<file path="config.mk">
export PLATFORM = ihp-sg13g2
export DESIGN_NAME = uart_tx_framer
export DESIGN_NICKNAME = d
export VERILOG_FILES = /design/src/rtl/uart_tx_framer.sv
export SDC_FILE = /design/constraint.sdc
export NUM_CORES = 1
export LEC_CHECK = 0
export ABC_AREA = 0
export BUFFER_PORTS_ARGS = -buffer_cell sg13g2_buf_2
export CORE_ASPECT_RATIO = 1.5
export CORE_MARGIN = 20
export CORE_UTILIZATION = 25
export DETAILED_ROUTE_END_ITERATION = 8
export GPL_ROUTABILITY_DRIVEN = 0
export SYNTH_ARGS = -nofsm -noshare
export SYNTH_HDL_FRONTEND = slang
export SYNTH_SLANG_ARGS = --single-unit
</file>
<file path="constraint.sdc">
create_clock -name clk_100MHz -period 1.5 [get_ports clk_100MHz]
set_clock_uncertainty 0.2 [all_clocks]
set_input_delay 0.225 -clock clk_100MHz [delete_from_list [all_inputs] [get_ports clk_100MHz]]
set_output_delay 0.225 -clock clk_100MHz [all_outputs]
set_load 0.005 [all_outputs]
</file>
<file path="src/rtl/uart_tx_framer.sv">
// Byte-wide UART transmitter: 8N1 frame on a rising edge of tx_start, LSB first.
// Define UART_TX_PARITY_EN to insert an even-parity bit between D7 and the stop bit (8E1).
module uart_tx_framer #(
  parameter int CLK_FREQ     = 100_000_000,
  parameter int BAUD         = 9600,
  parameter int CLKS_PER_BIT = CLK_FREQ / BAUD
) (
  input  logic       clk_100MHz,
  input  logic       rst_n,
  input  logic       tx_start,
  input  logic [7:0] tx_data,
  output logic       tx_out,
  output logic       tx_busy,
  output logic       tx_done
);

  // state  | meaning
  // IDLE   | line high, waiting for a rising edge on tx_start
  // START  | start bit (line low)
  // DATA   | data bits D0..D7, LSB first
  // PARITY | even-parity bit (UART_TX_PARITY_EN only)
  // STOP   | stop bit (line high); tx_done on its last cycle
  typedef enum logic [2:0] {
    IDLE,
    START,
    DATA,
`ifdef UART_TX_PARITY_EN
    PARITY,
`endif
    STOP
  } state_t;

  localparam int CNT_W = (CLKS_PER_BIT > 1) ? $clog2(CLKS_PER_BIT) : 1;
  localparam logic [CNT_W-1:0] CNT_LAST = CNT_W'(CLKS_PER_BIT - 1);

  state_t           state, state_d;
  logic [7:0]       shift, shift_d;
  logic [2:0]       bit_idx, bit_d;
  logic [CNT_W-1:0] cnt, cnt_d;
  logic             start_q;
  logic             trig;
  logic             last;
  logic             out_d;
  logic             done_d;

  assign trig = tx_start & ~start_q;
  assign last = (cnt == CNT_LAST);

`ifdef UART_TX_PARITY_EN
  logic parity_q, parity_d;

  assign parity_d = (state == IDLE && trig) ? ^tx_data : parity_q;

  always_ff @(posedge clk_100MHz or negedge rst_n) begin
    if (!rst_n) parity_q <= 1'b0;
    else        parity_q <= parity_d;
  end
`endif

  always_comb begin
    state_d = state;
    shift_d = shift;
    bit_d   = bit_idx;
    cnt_d   = cnt;
    case (state)
      IDLE: begin
        if (trig) begin
          shift_d = tx_data;
          bit_d   = 3'd0;
          cnt_d   = '0;
          state_d = START;
        end
      end
      START: begin
        if (last) begin
          cnt_d   = '0;
          state_d = DATA;
        end else begin
          cnt_d = cnt + 1'b1;
        end
      end
      DATA: begin
        if (last) begin
          cnt_d   = '0;
          shift_d = shift >> 1;
          bit_d   = bit_idx + 3'd1;
          if (bit_idx == 3'd7) begin
`ifdef UART_TX_PARITY_EN
            state_d = PARITY;
`else
            state_d = STOP;
`endif
          end
        end else begin
          cnt_d = cnt + 1'b1;
        end
      end
`ifdef UART_TX_PARITY_EN
      PARITY: begin
        if (last) begin
          cnt_d   = '0;
          state_d = STOP;
        end else begin
          cnt_d = cnt + 1'b1;
        end
      end
`endif
      STOP: begin
        if (last) begin
          cnt_d   = '0;
          state_d = IDLE;
        end else begin
          cnt_d = cnt + 1'b1;
        end
      end
      default: state_d = IDLE;
    endcase
  end

  // Outputs are computed from next-state values so they leave flops aligned with the state.
  always_comb begin
    out_d = 1'b1;
    case (state_d)
      START:   out_d = 1'b0;
      DATA:    out_d = shift_d[0];
`ifdef UART_TX_PARITY_EN
      PARITY:  out_d = parity_d;
`endif
      default: out_d = 1'b1;
    endcase
    done_d = (state_d == STOP) && (cnt_d == CNT_LAST);
  end

  always_ff @(posedge clk_100MHz or negedge rst_n) begin
    if (!rst_n) begin
      state   <= IDLE;
      shift   <= '0;
      bit_idx <= '0;
      cnt     <= '0;
      start_q <= 1'b1;
      tx_out  <= 1'b1;
      tx_busy <= 1'b0;
      tx_done <= 1'b0;
    end else begin
      state   <= state_d;
      shift   <= shift_d;
      bit_idx <= bit_d;
      cnt     <= cnt_d;
      start_q <= tx_start;
      tx_out  <= out_d;
      tx_busy <= (state_d != IDLE);
      tx_done <= done_d;
    end
  end

endmodule

</file>
### Word level (Yosys, flattened, before mapping)

Cells that the tools add are included.

| storage, ports and cells | value |
|---|---|
| bits in registers | 32 |
| bits in latches | 0 |
| bits in writable memories | 0 |
| bits in read-only memories | 0 |
| input port bits | 11 |
| output and inout bits | 3 |
| logic and storage cells | 46 |
| memories | 0 |

| operators by class | value |
|---|---|
| add/subtract/negate cells | 2 |
| multipliers | 0 |
| divide/modulo/power cells | 0 |
| magnitude comparators | 0 |
| eq/ne operators | 11 |
| shift operators | 0 |
| muxes and demuxes | 16 |
| bitwise gates (word level) | 2 |
| reduce and logical (&&, ||, !) cells | 6 |

Operator list:

| cell | count |
|---|---|
| $eq A14 B14 Y1 const B | 2 |
| $mux W14 | 2 |
| $pmux W14 S2 | 1 |
| $mux W3 | 7 |
| $mux W8 | 2 |
| $pmux W8 S2 | 1 |
| $add A14 B1 Y14 const B | 1 |
| $eq A3 B2 Y1 const B | 4 |
| $pmux W3 S4 | 1 |
| $eq A3 B1 Y1 const B | 2 |
| $pmux W3 S2 | 1 |
| $ne A2 B2 Y1 const B | 2 |
| $add A3 B1 Y3 const B | 1 |
| $eq A3 B3 Y1 const B | 1 |
| $logic_not A3 Y1 | 1 |
| $reduce_and A3 Y1 | 1 |
| $reduce_bool A3 Y1 | 1 |
| $reduce_or A3 Y1 | 1 |
| $pmux W1 S2 | 1 |
| $reduce_bool A2 Y1 | 1 |
| $and A1 B1 Y1 | 1 |
| $logic_and A1 B1 Y1 | 1 |
| $not A1 Y1 | 1 |

### Longest topological paths before layout

Gate-level depths: netlist of run 1.

| logic depth | value |
|---|---|
| word-level depth | 6 |
| mapped depth | 8 |
| mapped depth without buffers | 6 |

### Worst setup path before layout of run 1

Ideal clock, no wire load.

| path | value |
|---|---|
| kind | register -> register |
| from | register cnt[0] |
| to | register tx_done |
| library setup time | 120 ps |
| arrival | 1311 ps |
| slack | -131 ps |
| cell stages (with the launch flop) | 7 |
| path buffers | 0 |
| clock period less this slack | 1631 ps |
| path through | dfrbpq_1 -> nand4_1 -> nor4_2 -> and4_1 -> a21oi_2 -> nor4_2 -> and4_1 |

| between the ends | value |
|---|---|
| word-level cells in the longest chain between the ends | 5 |
| elaborated cells on any way between the ends | 12 |
| those cells by class | add/sub: 1; eq/ne: 3; mux: 7; reduce/logical: 1 |

RTL lines:

| what | line | text |
|---|---|---|
| from (decl) | 39 | `logic [CNT_W-1:0] cnt, cnt_d;` |
| from (signal assigned) | 148 | `cnt <= cnt_d;` |
| $add A14 B1 Y14 or $eq A14 B14 Y1 (tied branches) | - |  |
| $mux W14, or another cell as far along | 75, 83, 109 |  |
| $pmux W14 S2 or $pmux W3 S4 (tied branches) | 65 | `case (state)` |
| $eq A14 B14 Y1 or $eq A3 B2 Y1 (tied branches) | 131 | `done_d = (state_d == STOP) && (cnt_d == CNT_LAST);` |
| $logic_and A1 B1 Y1 * | 131 |  |
| net done_d | 44 | `logic done_d;` |
| to (signal assigned) | 152 | `tx_done <= done_d;` |
| to (decl) | 14 | `output logic tx_done` |

Mark *: on every way through the listed nets, which the timed path passes. The rest lies on a longest branch.
A chain may end at the register's enable or synchronous reset.

### Final worst setup path of run 1

| path | value |
|---|---|
| from | register cnt[6] |
| to | register tx_done |

The elaborated chain is that of the path after synthesis.

==> results.toml, run 1 <==
[synthesis]
netlist.top_cell.by_area = "dfrbpq_1"
ys_warn_count = 1
ys_ff_latch = 31
synth.avg_cell_area_um2 = 16.9
syn-num-nets = 182
synthCells = 171
ys_seq_area_share_pct = 52.5
synth_area_leaders = "dfrbpq_1, nand2_1, o21ai_1, nand4_1, inv_1"
synthDistinctLibCells = 30
synth_top_area_share_pct = 52.5
synth_area_mm2 = 0.00289

[detailed_routing]
drc_errors = 0
wl_metal3_um = 2200
wl_um = 5550
ant_nets = 0
route.vias.total = 1503
routed_via_density = 5.92
dr_wl_metal4_um = 404
drtIter0Drc = 80
detail_route.wl_per_cell_um = 21.9
first_pass_iters = 4
drt-metal2-wl_um = 2950

[finish]
mostFrequentLayoutCells = "buf_1, dfrbpq_1, nand2_1"
drive_gt1_share_pct = 19.7
utilization_pct = 33.1
fill_cells = 742
num_antenna_cells = 0
final_nets = 260
final_common_cell = "buf_1"
area_growth_syn_to_layout_pct = 28.5

[worst_setup_path]
crit_required_ns = 1.40
end_kind = "flop"
max_stage_delay_ns = 0.21
critPathTopFamily = "simple AND/OR/NAND/NOR gates"
path_buf_inv = 1
startpoint_type = "flop"
worst_path_max_delay_cell = "dfrbpq_1"
crit_chain = "buf_1 -> and4_1 -> nand4_1 -> mux2_2 -> nand4_1 -> nor4_2 -> and4_1"
crit_type = "reg2reg"
crit_arrival_ns = 1.44
cp_max_fo = 4

[run]
drv_cap = 0

[power]
ir_drop_v = 0.00506
powerDensity_mw_per_mm2 = 593
p_leak_nw = 485

[die]
fp.dieH_um = 172
rows = 34
die_w_um = 128
start_util_pct = 25.8
taps = 0
io_pins = 14
fp.dieArea_mm2 = 0.0220
core_region_area_mm2 = 0.0112

[outcome]
status = "complete, but fails checks"
violations = "setup timing"

[global_route]
grt_usage_pct = 3.81
grt.overflow.total = 0
grt_max_degree = 9
grt_pass1_wl_um = 8850
grtUsagemetal4_pct = 0.302
grt_pass1_vias = 1479
grt-busiest-layer = "Metal2"
use_metal2_pct = 10.3
antenna_found_initial = 0
use_metal3_pct = 5.30

[clock_tree]
cts_root_buf = "buf_4"
h-tree-depth = 3
clock_latency_ns = 0.22
cts.sink_count = 31
cts_tree = "done"
clkTransAtPathRegs_ns = 0.04
clockBufferDepth = 2
cts_made_buffers = 9

[timing]
setup_viol = 1
worst_slew_pin_slew_ns = 0.224
slew_headroom_pct = 91.1
slew_viol_final = 0
fanout_violations = 0
setup_slack_ns = -0.0379
finalHoldViolCount = 0
whs_ns = 0.0436
fin_crit_sh_pct = 103
fmax_ghz = 0.650
min_period_ns = 1.54
rsz0062_at_grt = "yes"

[place]
hpwl_um = 4150
post-place-ws_ns = -0.0185
port_buffers = 13

[hold_path]
hold_path.class = "in2async"
==> area by class of cell <==
class	instances	area [um2]	share of cell area (%)
Clock buffer	15	174	4.68
Inverter	14	76.2	2.05
Clock inverter	1	5.44	0.146
Sequential cell	31	1530	41.1
Timing Repair Buffer	74	659	17.7
Multi-Input combinational cell	119	1280	34.3
==> stage by stage <==
stage	instances	setup TNS, ns	cell area (um2)	total power [W]
final	254	-0.0379	3720	0.00220
after global routing	254	-0.279	3720	0.00231
after CTS	251	-0.00963	3690	0.00222
after detailed placement	224	-0.0185	3320	0.00172
after global placement	224	-0.0113	3320	0.00171
after floorplan	171	-0.123	2900	0.00157
==> final timing paths <==
path	startpoint	to	slack, ns	depth (start not counted)
worst max register to register	cnt[6]$_DFF_PN0_	tx_done$_DFF_PN0_	-0.04	7
worst max-delay path	cnt[6]$_DFF_PN0_	tx_done$_DFF_PN0_	-0.04	7
worst min-delay path	rst_n	cnt[7]$_DFF_PN0_	0.04	1
min in group clk_100MHz	shift[2]$_DFFE_PN0P_	shift[2]$_DFFE_PN0P_	0.09	2
max in group asynchronous	rst_n	cnt[3]$_DFF_PN0_	0.76	2
worst min register to register	shift[2]$_DFFE_PN0P_	shift[2]$_DFFE_PN0P_	0.09	2
==> kinds of logic after synthesis <==
kind of cell | after synthesis | share of synthesized area, %
AO/OA/AOI/OAI | 36 | 12.8
buffers and inverters | 21 | 4.39
XOR/XNOR | 4 | 2.01
multiplexers | 5 | 3.26
flip-flops | 31 | 52.5
AND/OR/NAND/NOR | 74 | 25.0
==> cell usage after synthesis (all sizes together) <==
| master | instances |
|---|---|
| a21o | 3 |
| a21oi | 6 |
| a221oi | 3 |
| a22oi | 7 |
| and2 | 3 |
| and4 | 5 |
| buf | 7 |
| dfrbpq | 31 |
| inv | 14 |
| mux2 | 5 |
| nand2 | 24 |
| nand2b | 1 |
| nand3 | 6 |
| nand4 | 8 |
| nor2 | 10 |
| nor2b | 1 |
| nor3 | 2 |
| nor4 | 6 |
| o21ai | 17 |
| or2 | 3 |
| or3 | 3 |
| or4 | 2 |
| xnor2 | 2 |
| xor2 | 2 |
==> timing repair <==
| item | in CTS | in global routing |
|---|---|---|
| resized for setup | 6 | 2 |
| gates cloned | 0 | 0 |
| setup endpoints to repair | 4 | 12 |
| setup buffers | 3 | 3 |
| hold buffers | 8 | 0 |
| pin swaps | 8 | 7 |
| endpoints found under the hold margin | 8 | 0 |
==> registers in the layout (all words and copies together), names as in the netlist <==
name / cells
state: 2
shift: 8
tx_busy: 1
bit_idx: 3
tx_out: 1
start_q: 1
tx_done: 1
cnt: 14
==> per-layer routing <==
| metal | vias to the layer above | part of all wire [%] |
|---|---|---|
| Metal5 | - | 0 |
| Metal1 | 799 | - |
| Metal2 | 640 | 53 |
| Metal4 | 0 | 7.3 |
| Metal3 | 64 | 40 |
==> power by group <==
group	total, W	internal (W)	switching [W]
logic	0.000357	0.000156	0.000200
registers	0.00138	0.00132	0.0000555
clock network	0.000473	0.000266	0.000206
total	0.00220	0.00174	0.000462
Note: power is estimated with default switching activity, not from simulation.
==> run 2, diff against run 1 <==
--- a/config.mk
+++ b/config.mk
@@ -10,8 +10,11 @@
 export CORE_ASPECT_RATIO = 1.5
 export CORE_MARGIN = 20
 export CORE_UTILIZATION = 25
+export CTS_CLUSTER_SIZE = 7
 export DETAILED_ROUTE_END_ITERATION = 8
 export GPL_ROUTABILITY_DRIVEN = 0
+export RECOVER_POWER = 25
+export SETUP_SLACK_MARGIN = 0.5
 export SYNTH_ARGS = -nofsm -noshare
 export SYNTH_HDL_FRONTEND = slang
 export SYNTH_SLANG_ARGS = --single-unit
==> run 2 against run 1 <==
Against the previous run: the flow still finishes with violations (setup timing); sequential power hardly changed; critical path depth is 4 higher; setup slack worse by 0.039 ns; global-route usage is 0.27 points higher; design area is 9.0% higher; core utilization is 3.0 points higher; non-clock buffer count is 18 higher; critical endpoint unchanged.
==> results.toml, run 2 (synthesized netlist as in run 1, its figures left out) <==
[worst_setup_path]
cp_max_fo = 5
crit_type = "reg2reg"
worstReg2RegEnd = "tx_done$_DFF_PN0_"
crit_required_ns = 1.40
end_kind = "flop"
startpoint_type = "flop"
crit_arrival_ns = 1.48
r2r_start = "cnt[5]$_DFF_PN0_"
r2r_cells = 11
rrSetupSlack_ns = -0.08

[finish]
regMostFlops = "cnt"
drive_gt1_share_pct = 29.8
mostFrequentLayoutCells = "buf_1, buf_2, nand2_1"
final_common_cell = "buf_1"
top_regs = "cnt x14, shift x8, bit_idx x3"
stdcell_area_mm2 = 0.00405
fill_cells = 713
area_growth_syn_to_layout_pct = 40.1
fin_cells = 272
largest_reg_flops = 14
num_antenna_cells = 0
final_nets = 278

[power]
ir_drop_v = 0.00639
powerDensity_mw_per_mm2 = 558
p_total_w = 0.00226
p_leak_nw = 472

[die]
start_util_pct = 25.8
taps = 0
rows = 34
core_region_area_mm2 = 0.0112
die_w_um = 128
fp.dieH_um = 172
fp.dieArea_mm2 = 0.0220
io_pins = 14

[global_route]
grt_max_degree = 9
grt.overflow.total = 0
grt_usage_pct = 4.08
grt_pass1_vias = 1526
antenna_found_initial = 0
grt_pass1_wl_um = 9540

[detailed_routing]
drtIter0Drc = 72
wl_um = 6190
routed_via_density = 6.04
route.vias.total = 1642
detail_route.wl_per_cell_um = 22.8
drc_errors = 0
ant_nets = 0
first_pass_iters = 4

[clock_tree]
clock_latency_ns = 0.22
cts.sink_count = 31
clkTransAtPathRegs_ns = 0.04
h-tree-depth = 3
cts_tree = "done"
cts_root_buf = "buf_4"
cts_made_buffers = 9
clockBufferDepth = 2

[timing]
fmax_ghz = 0.634
fin_crit_sh_pct = 105
worst_slew_pin_slew_ns = 0.231
min_period_ns = 1.58
finalHoldViolCount = 0
setup_viol = 4
rsz0062_at_grt = "yes"
fanout_violations = 0
slew_headroom_pct = 90.8
slew_viol_final = 0
whs_ns = 0.0666
setup_slack_ns = -0.0772

[place]
post-place-ws_ns = -0.0329
dpl_cell_area_mm2 = 0.00335
port_buffers = 13
dpl.cell_count = 224
hpwl_um = 4270

[hold_path]
holdPathEnd = "shift[0]$_DFF_PN0_"
whs_path_depth = 4
hp-start = "tx_data[0]"
hold_path.class = "in2reg"

[outcome]
violations = "setup timing"
status = "complete, but fails checks"

[run]
drv_cap = 0
## run 2: changes by cell type in the layout (fill, tap and decap cells not counted), moves of 4 or more
cell / change
buf_8: +8
dfrbpq_1: -6
buf_1: +7
buf_2: +4
dfrbpq_2: +6
## run 2: timing repair
action                                  in CTS  in global routing
pin swaps                                   20                 17
endpoints found under the setup margin      29                 29
setup buffers                               11                 13
hold buffers                                 8                  0
cloned                                       0                  0
resized for setup                           31                 14
hold endpoints to repair                     8                  0
## run 2: critical path: stages, from the launching register on
cell and delay (ns):
dfrbpq_2 0.20, nand4_1 0.07, buf_1 0.09, buf_1 0.06, buf_1 0.06, buf_1 0.06
buf_1 0.06, buf_1 0.07, a221oi_1 0.06, or3_2 0.22, nor4_2 0.15, and4_1 0.16
## run 2: final cells by class
type / count / area (um2) / area share [%]
clock buffers: 15 / 174 / 4.30
flip-flops and latches: 31 / 1540 / 38.0
clock inverters: 1 / 5.44 / 0.134
repair buffers: 92 / 920 / 22.7
inverters: 14 / 79.8 / 1.97
multi-input cells: 119 / 1340 / 32.9
## run 2: routing by layer
layer   global-route usage (%)  wire length (um)
Metal3                    5.48              2310
Metal4                   0.367               287
Metal5                       0                 0
Metal2                    11.2              3590
## run 2: how the worst max path moves through the flow
stage | start | to | slack, ns | cells after the start
final | cnt[5]$_DFF_PN0_ | tx_done$_DFF_PN0_ | -0.08 | 11
after global routing | cnt[6]$_DFF_PN0_ | tx_done$_DFF_PN0_ | -0.15 | 8
after CTS | cnt[4]$_DFF_PN0_ | tx_done$_DFF_PN0_ | -0.03 | 6
after detailed placement | cnt[6]$_DFF_PN0_ | tx_done$_DFF_PN0_ | -0.03 | 6
after global placement | cnt[3]$_DFF_PN0_ | tx_done$_DFF_PN0_ | -0.02 | 6
after floorplan | cnt[1]$_DFF_PN0_ | tx_done$_DFF_PN0_ | -0.07 | 6
## run 2: where the power goes
group | total (W) | switching, W | internal, W
Sequential | 0.00138 | 0.0000567 | 0.00132
Combinational | 0.000404 | 0.000216 | 0.000187
Clock | 0.000477 | 0.000211 | 0.000266
Total | 0.00226 | 0.000484 | 0.00178
## run 2: per-stage QoR
step                      setup TNS (ns)  utilization (%)
final                             -0.117             36.1
after global routing              -0.468             36.1
after CTS                        -0.0315             34.4
after detailed placement         -0.0329             29.8
after global placement           -0.0167             29.8
after floorplan                  -0.0983                -
==> run 3, diff against run 2 <==
--- a/config.mk
+++ b/config.mk
@@ -6,15 +6,17 @@
 export NUM_CORES = 1
 export LEC_CHECK = 0
 export ABC_AREA = 0
-export BUFFER_PORTS_ARGS = -buffer_cell sg13g2_buf_2
+export BUFFER_PORTS_ARGS = -buffer_cell sg13g2_buf_1
 export CORE_ASPECT_RATIO = 1.5
 export CORE_MARGIN = 20
 export CORE_UTILIZATION = 25
 export CTS_CLUSTER_SIZE = 7
 export DETAILED_ROUTE_END_ITERATION = 8
 export GPL_ROUTABILITY_DRIVEN = 0
+export HOLD_SLACK_MARGIN = 0.15
 export RECOVER_POWER = 25
 export SETUP_SLACK_MARGIN = 0.5
+export SKIP_CTS_REPAIR_TIMING = 1
 export SYNTH_ARGS = -nofsm -noshare
 export SYNTH_HDL_FRONTEND = slang
 export SYNTH_SLANG_ARGS = --single-unit
==> run 3 against run 2 <==
Against the previous run: the flow still finishes with violations (setup timing); critical endpoint unchanged; sequential share of layout area down 0.54 points; final cell count grew 0.74%; global-route usage is 0.33 points lower; power rose by 0.90%; count of clock-buffer cells in the layout decreased by 1; worst hold slack got worse by 0.0012 ns; maximum frequency is 1.0% higher; flip-flop and latch count is the same; first-iteration DRC count shrank 46%; setup slack gained 0.016 ns.
==> results.toml, run 3 (synthesized netlist as in run 1, its figures left out) <==
[die]
start_util_pct = 25.8
die_w_um = 128
core_region_area_mm2 = 0.0112
io_pins = 14
taps = 0
fp.dieH_um = 172
rows = 34
fp.dieArea_mm2 = 0.0220

[timing]
rsz0062_at_grt = "yes"
worst_slew_pin_slew_ns = 0.261
setup_viol = 3
finalHoldViolCount = 0
min_period_ns = 1.56
slew_headroom_pct = 89.6
fanout_violations = 0
slew_viol_final = 0
fmax_ghz = 0.640
setup_slack_ns = -0.0615
whs_ns = 0.0654
fin_crit_sh_pct = 104

[finish]
top_regs = "cnt x14, shift x8, bit_idx x3"
final_nets = 281
regMostFlops = "cnt"
num_antenna_cells = 0
fin_cells = 274
drive_gt1_share_pct = 25.9
fill_cells = 730
largest_reg_flops = 14
area_growth_syn_to_layout_pct = 42.1
utilization_pct = 36.6
final_common_cell = "buf_1"
mostFrequentLayoutCells = "buf_1, dfrbpq_1, nand2_1"

[global_route]
grt-busiest-layer = "Metal2"
grt.overflow.total = 0
grt_max_degree = 9
grt_usage_pct = 3.75
antenna_found_initial = 0
use_metal2_pct = 10.3
grt_pass1_wl_um = 8760
grt_pass1_vias = 1439
grtUsagemetal4_pct = 0
use_metal3_pct = 5.25

[worst_setup_path]
end_kind = "flop"
rrSetupSlack_ns = -0.06
path_common_cell = "a21o_1"
worst_path_max_delay_cell = "nand4_1"
crit_arrival_ns = 1.47
crit_type = "reg2reg"
critPathTopFamily = "simple AND/OR/NAND/NOR gates"
cp_max_fo = 4
crit_required_ns = 1.41
crit_chain = "nand4_1 -> nor4_2 -> nand3_1 -> buf_1 -> a21o_1 -> a21o_1 -> and4_1"
max_stage_delay_ns = 0.22
startpoint_type = "flop"
path_buf_inv = 1

[clock_tree]
cts_root_buf = "buf_4"
clockBufferDepth = 2
cts_tree = "done"
h-tree-depth = 3
cts_made_buffers = 9
clkTransAtPathRegs_ns = 0.04
clock_latency_ns = 0.22
cts.sink_count = 31

[detailed_routing]
routed_via_density = 5.79
wl_metal3_um = 2300
dr_wl_metal4_um = 352
drt-metal2-wl_um = 3440
ant_nets = 0
first_pass_iters = 4
drc_errors = 0
drtIter0Drc = 39
wl_um = 6090
detail_route.wl_per_cell_um = 22.2
route.vias.total = 1587

[hold_path]
hold_path.class = "in2reg"

[power]
ir_drop_v = 0.00761
powerDensity_mw_per_mm2 = 555
p_leak_nw = 468

[place]
port_buffers = 13
hpwl_um = 4300
post-place-ws_ns = -0.0630
dpl.cell_count = 222

[outcome]
violations = "setup timing"
status = "complete, but fails checks"

[run]
drv_cap = 0
==> run 3: cell count changes in the layout (fill, tap and decap cells not counted), sizes merged <==
| cell | before | now |
|---|---|---|
| dlygate4sd3 | 8 | 13 |
| buf | 99 | 96 |
==> run 3: where the power goes <==
part	internal, W	switching [W]
clock	0.000258	0.000200
combinational	0.000223	0.000226
sequential	0.00132	0.0000519
total	0.00180	0.000478
==> run 3: final timing paths <==
path / from / endpoint / cells past startpoint
worst max-delay path: cnt[7]$_DFF_PN0_ / tx_done$_DFF_PN0_ / 7
worst min-delay path: tx_data[0] / shift[0]$_DFF_PN0_ / 4
worst max register to register: cnt[7]$_DFF_PN0_ / tx_done$_DFF_PN0_ / 7
worst min register to register: shift[5]$_DFFE_PN0P_ / shift[5]$_DFFE_PN0P_ / 2
max in group asynchronous: rst_n / shift[7]$_DFFE_PN0P_ / 2
min in group asynchronous: rst_n / tx_out$_DFF_PN1_ / 2
==> run 3: area by class of cell <==
type | instances | area, um2 | area share (%)
multi-input cells | 119 | 1340 | 32.7
repair buffers | 95 | 980 | 23.8
clock buffers | 14 | 167 | 4.06
flip-flops and latches | 31 | 1540 | 37.4
clock inverters | 1 | 5.44 | 0.132
inverters | 14 | 78.0 | 1.90
==> run 3: worst reg2reg max path, stage delays in order (launching register included) <==
cell,delay (ns)
dfrbpq_2,0.20
nand4_1,0.22
nor4_2,0.22
nand3_1,0.19
buf_1,0.11
a21o_1,0.11
a21o_1,0.11
and4_1,0.09
==> run 3: per-stage QoR <==
| step | area, um2 | power, W | TNS (ns) |
|---|---|---|---|
| 6_report | 4110 | 0.00228 | -0.104 |
| 3_3_place_gp | 3310 | 0.00171 | -0.0267 |
| 2_1_floorplan | 2960 | 0.00159 | -0.0983 |
| 3_5_place_dp | 3310 | 0.00172 | -0.0630 |
| 5_1_grt | 4110 | 0.00238 | -0.440 |
| 4_1_cts | 3480 | 0.00218 | -0.0854 |
==> run 3: routing by layer <==
metal / share of wire [%] / up-vias
Metal2: 56 / 710
Metal4: 5.8 / 0
Metal1: - / 839
Metal5: 0 / -
Metal3: 38 / 38
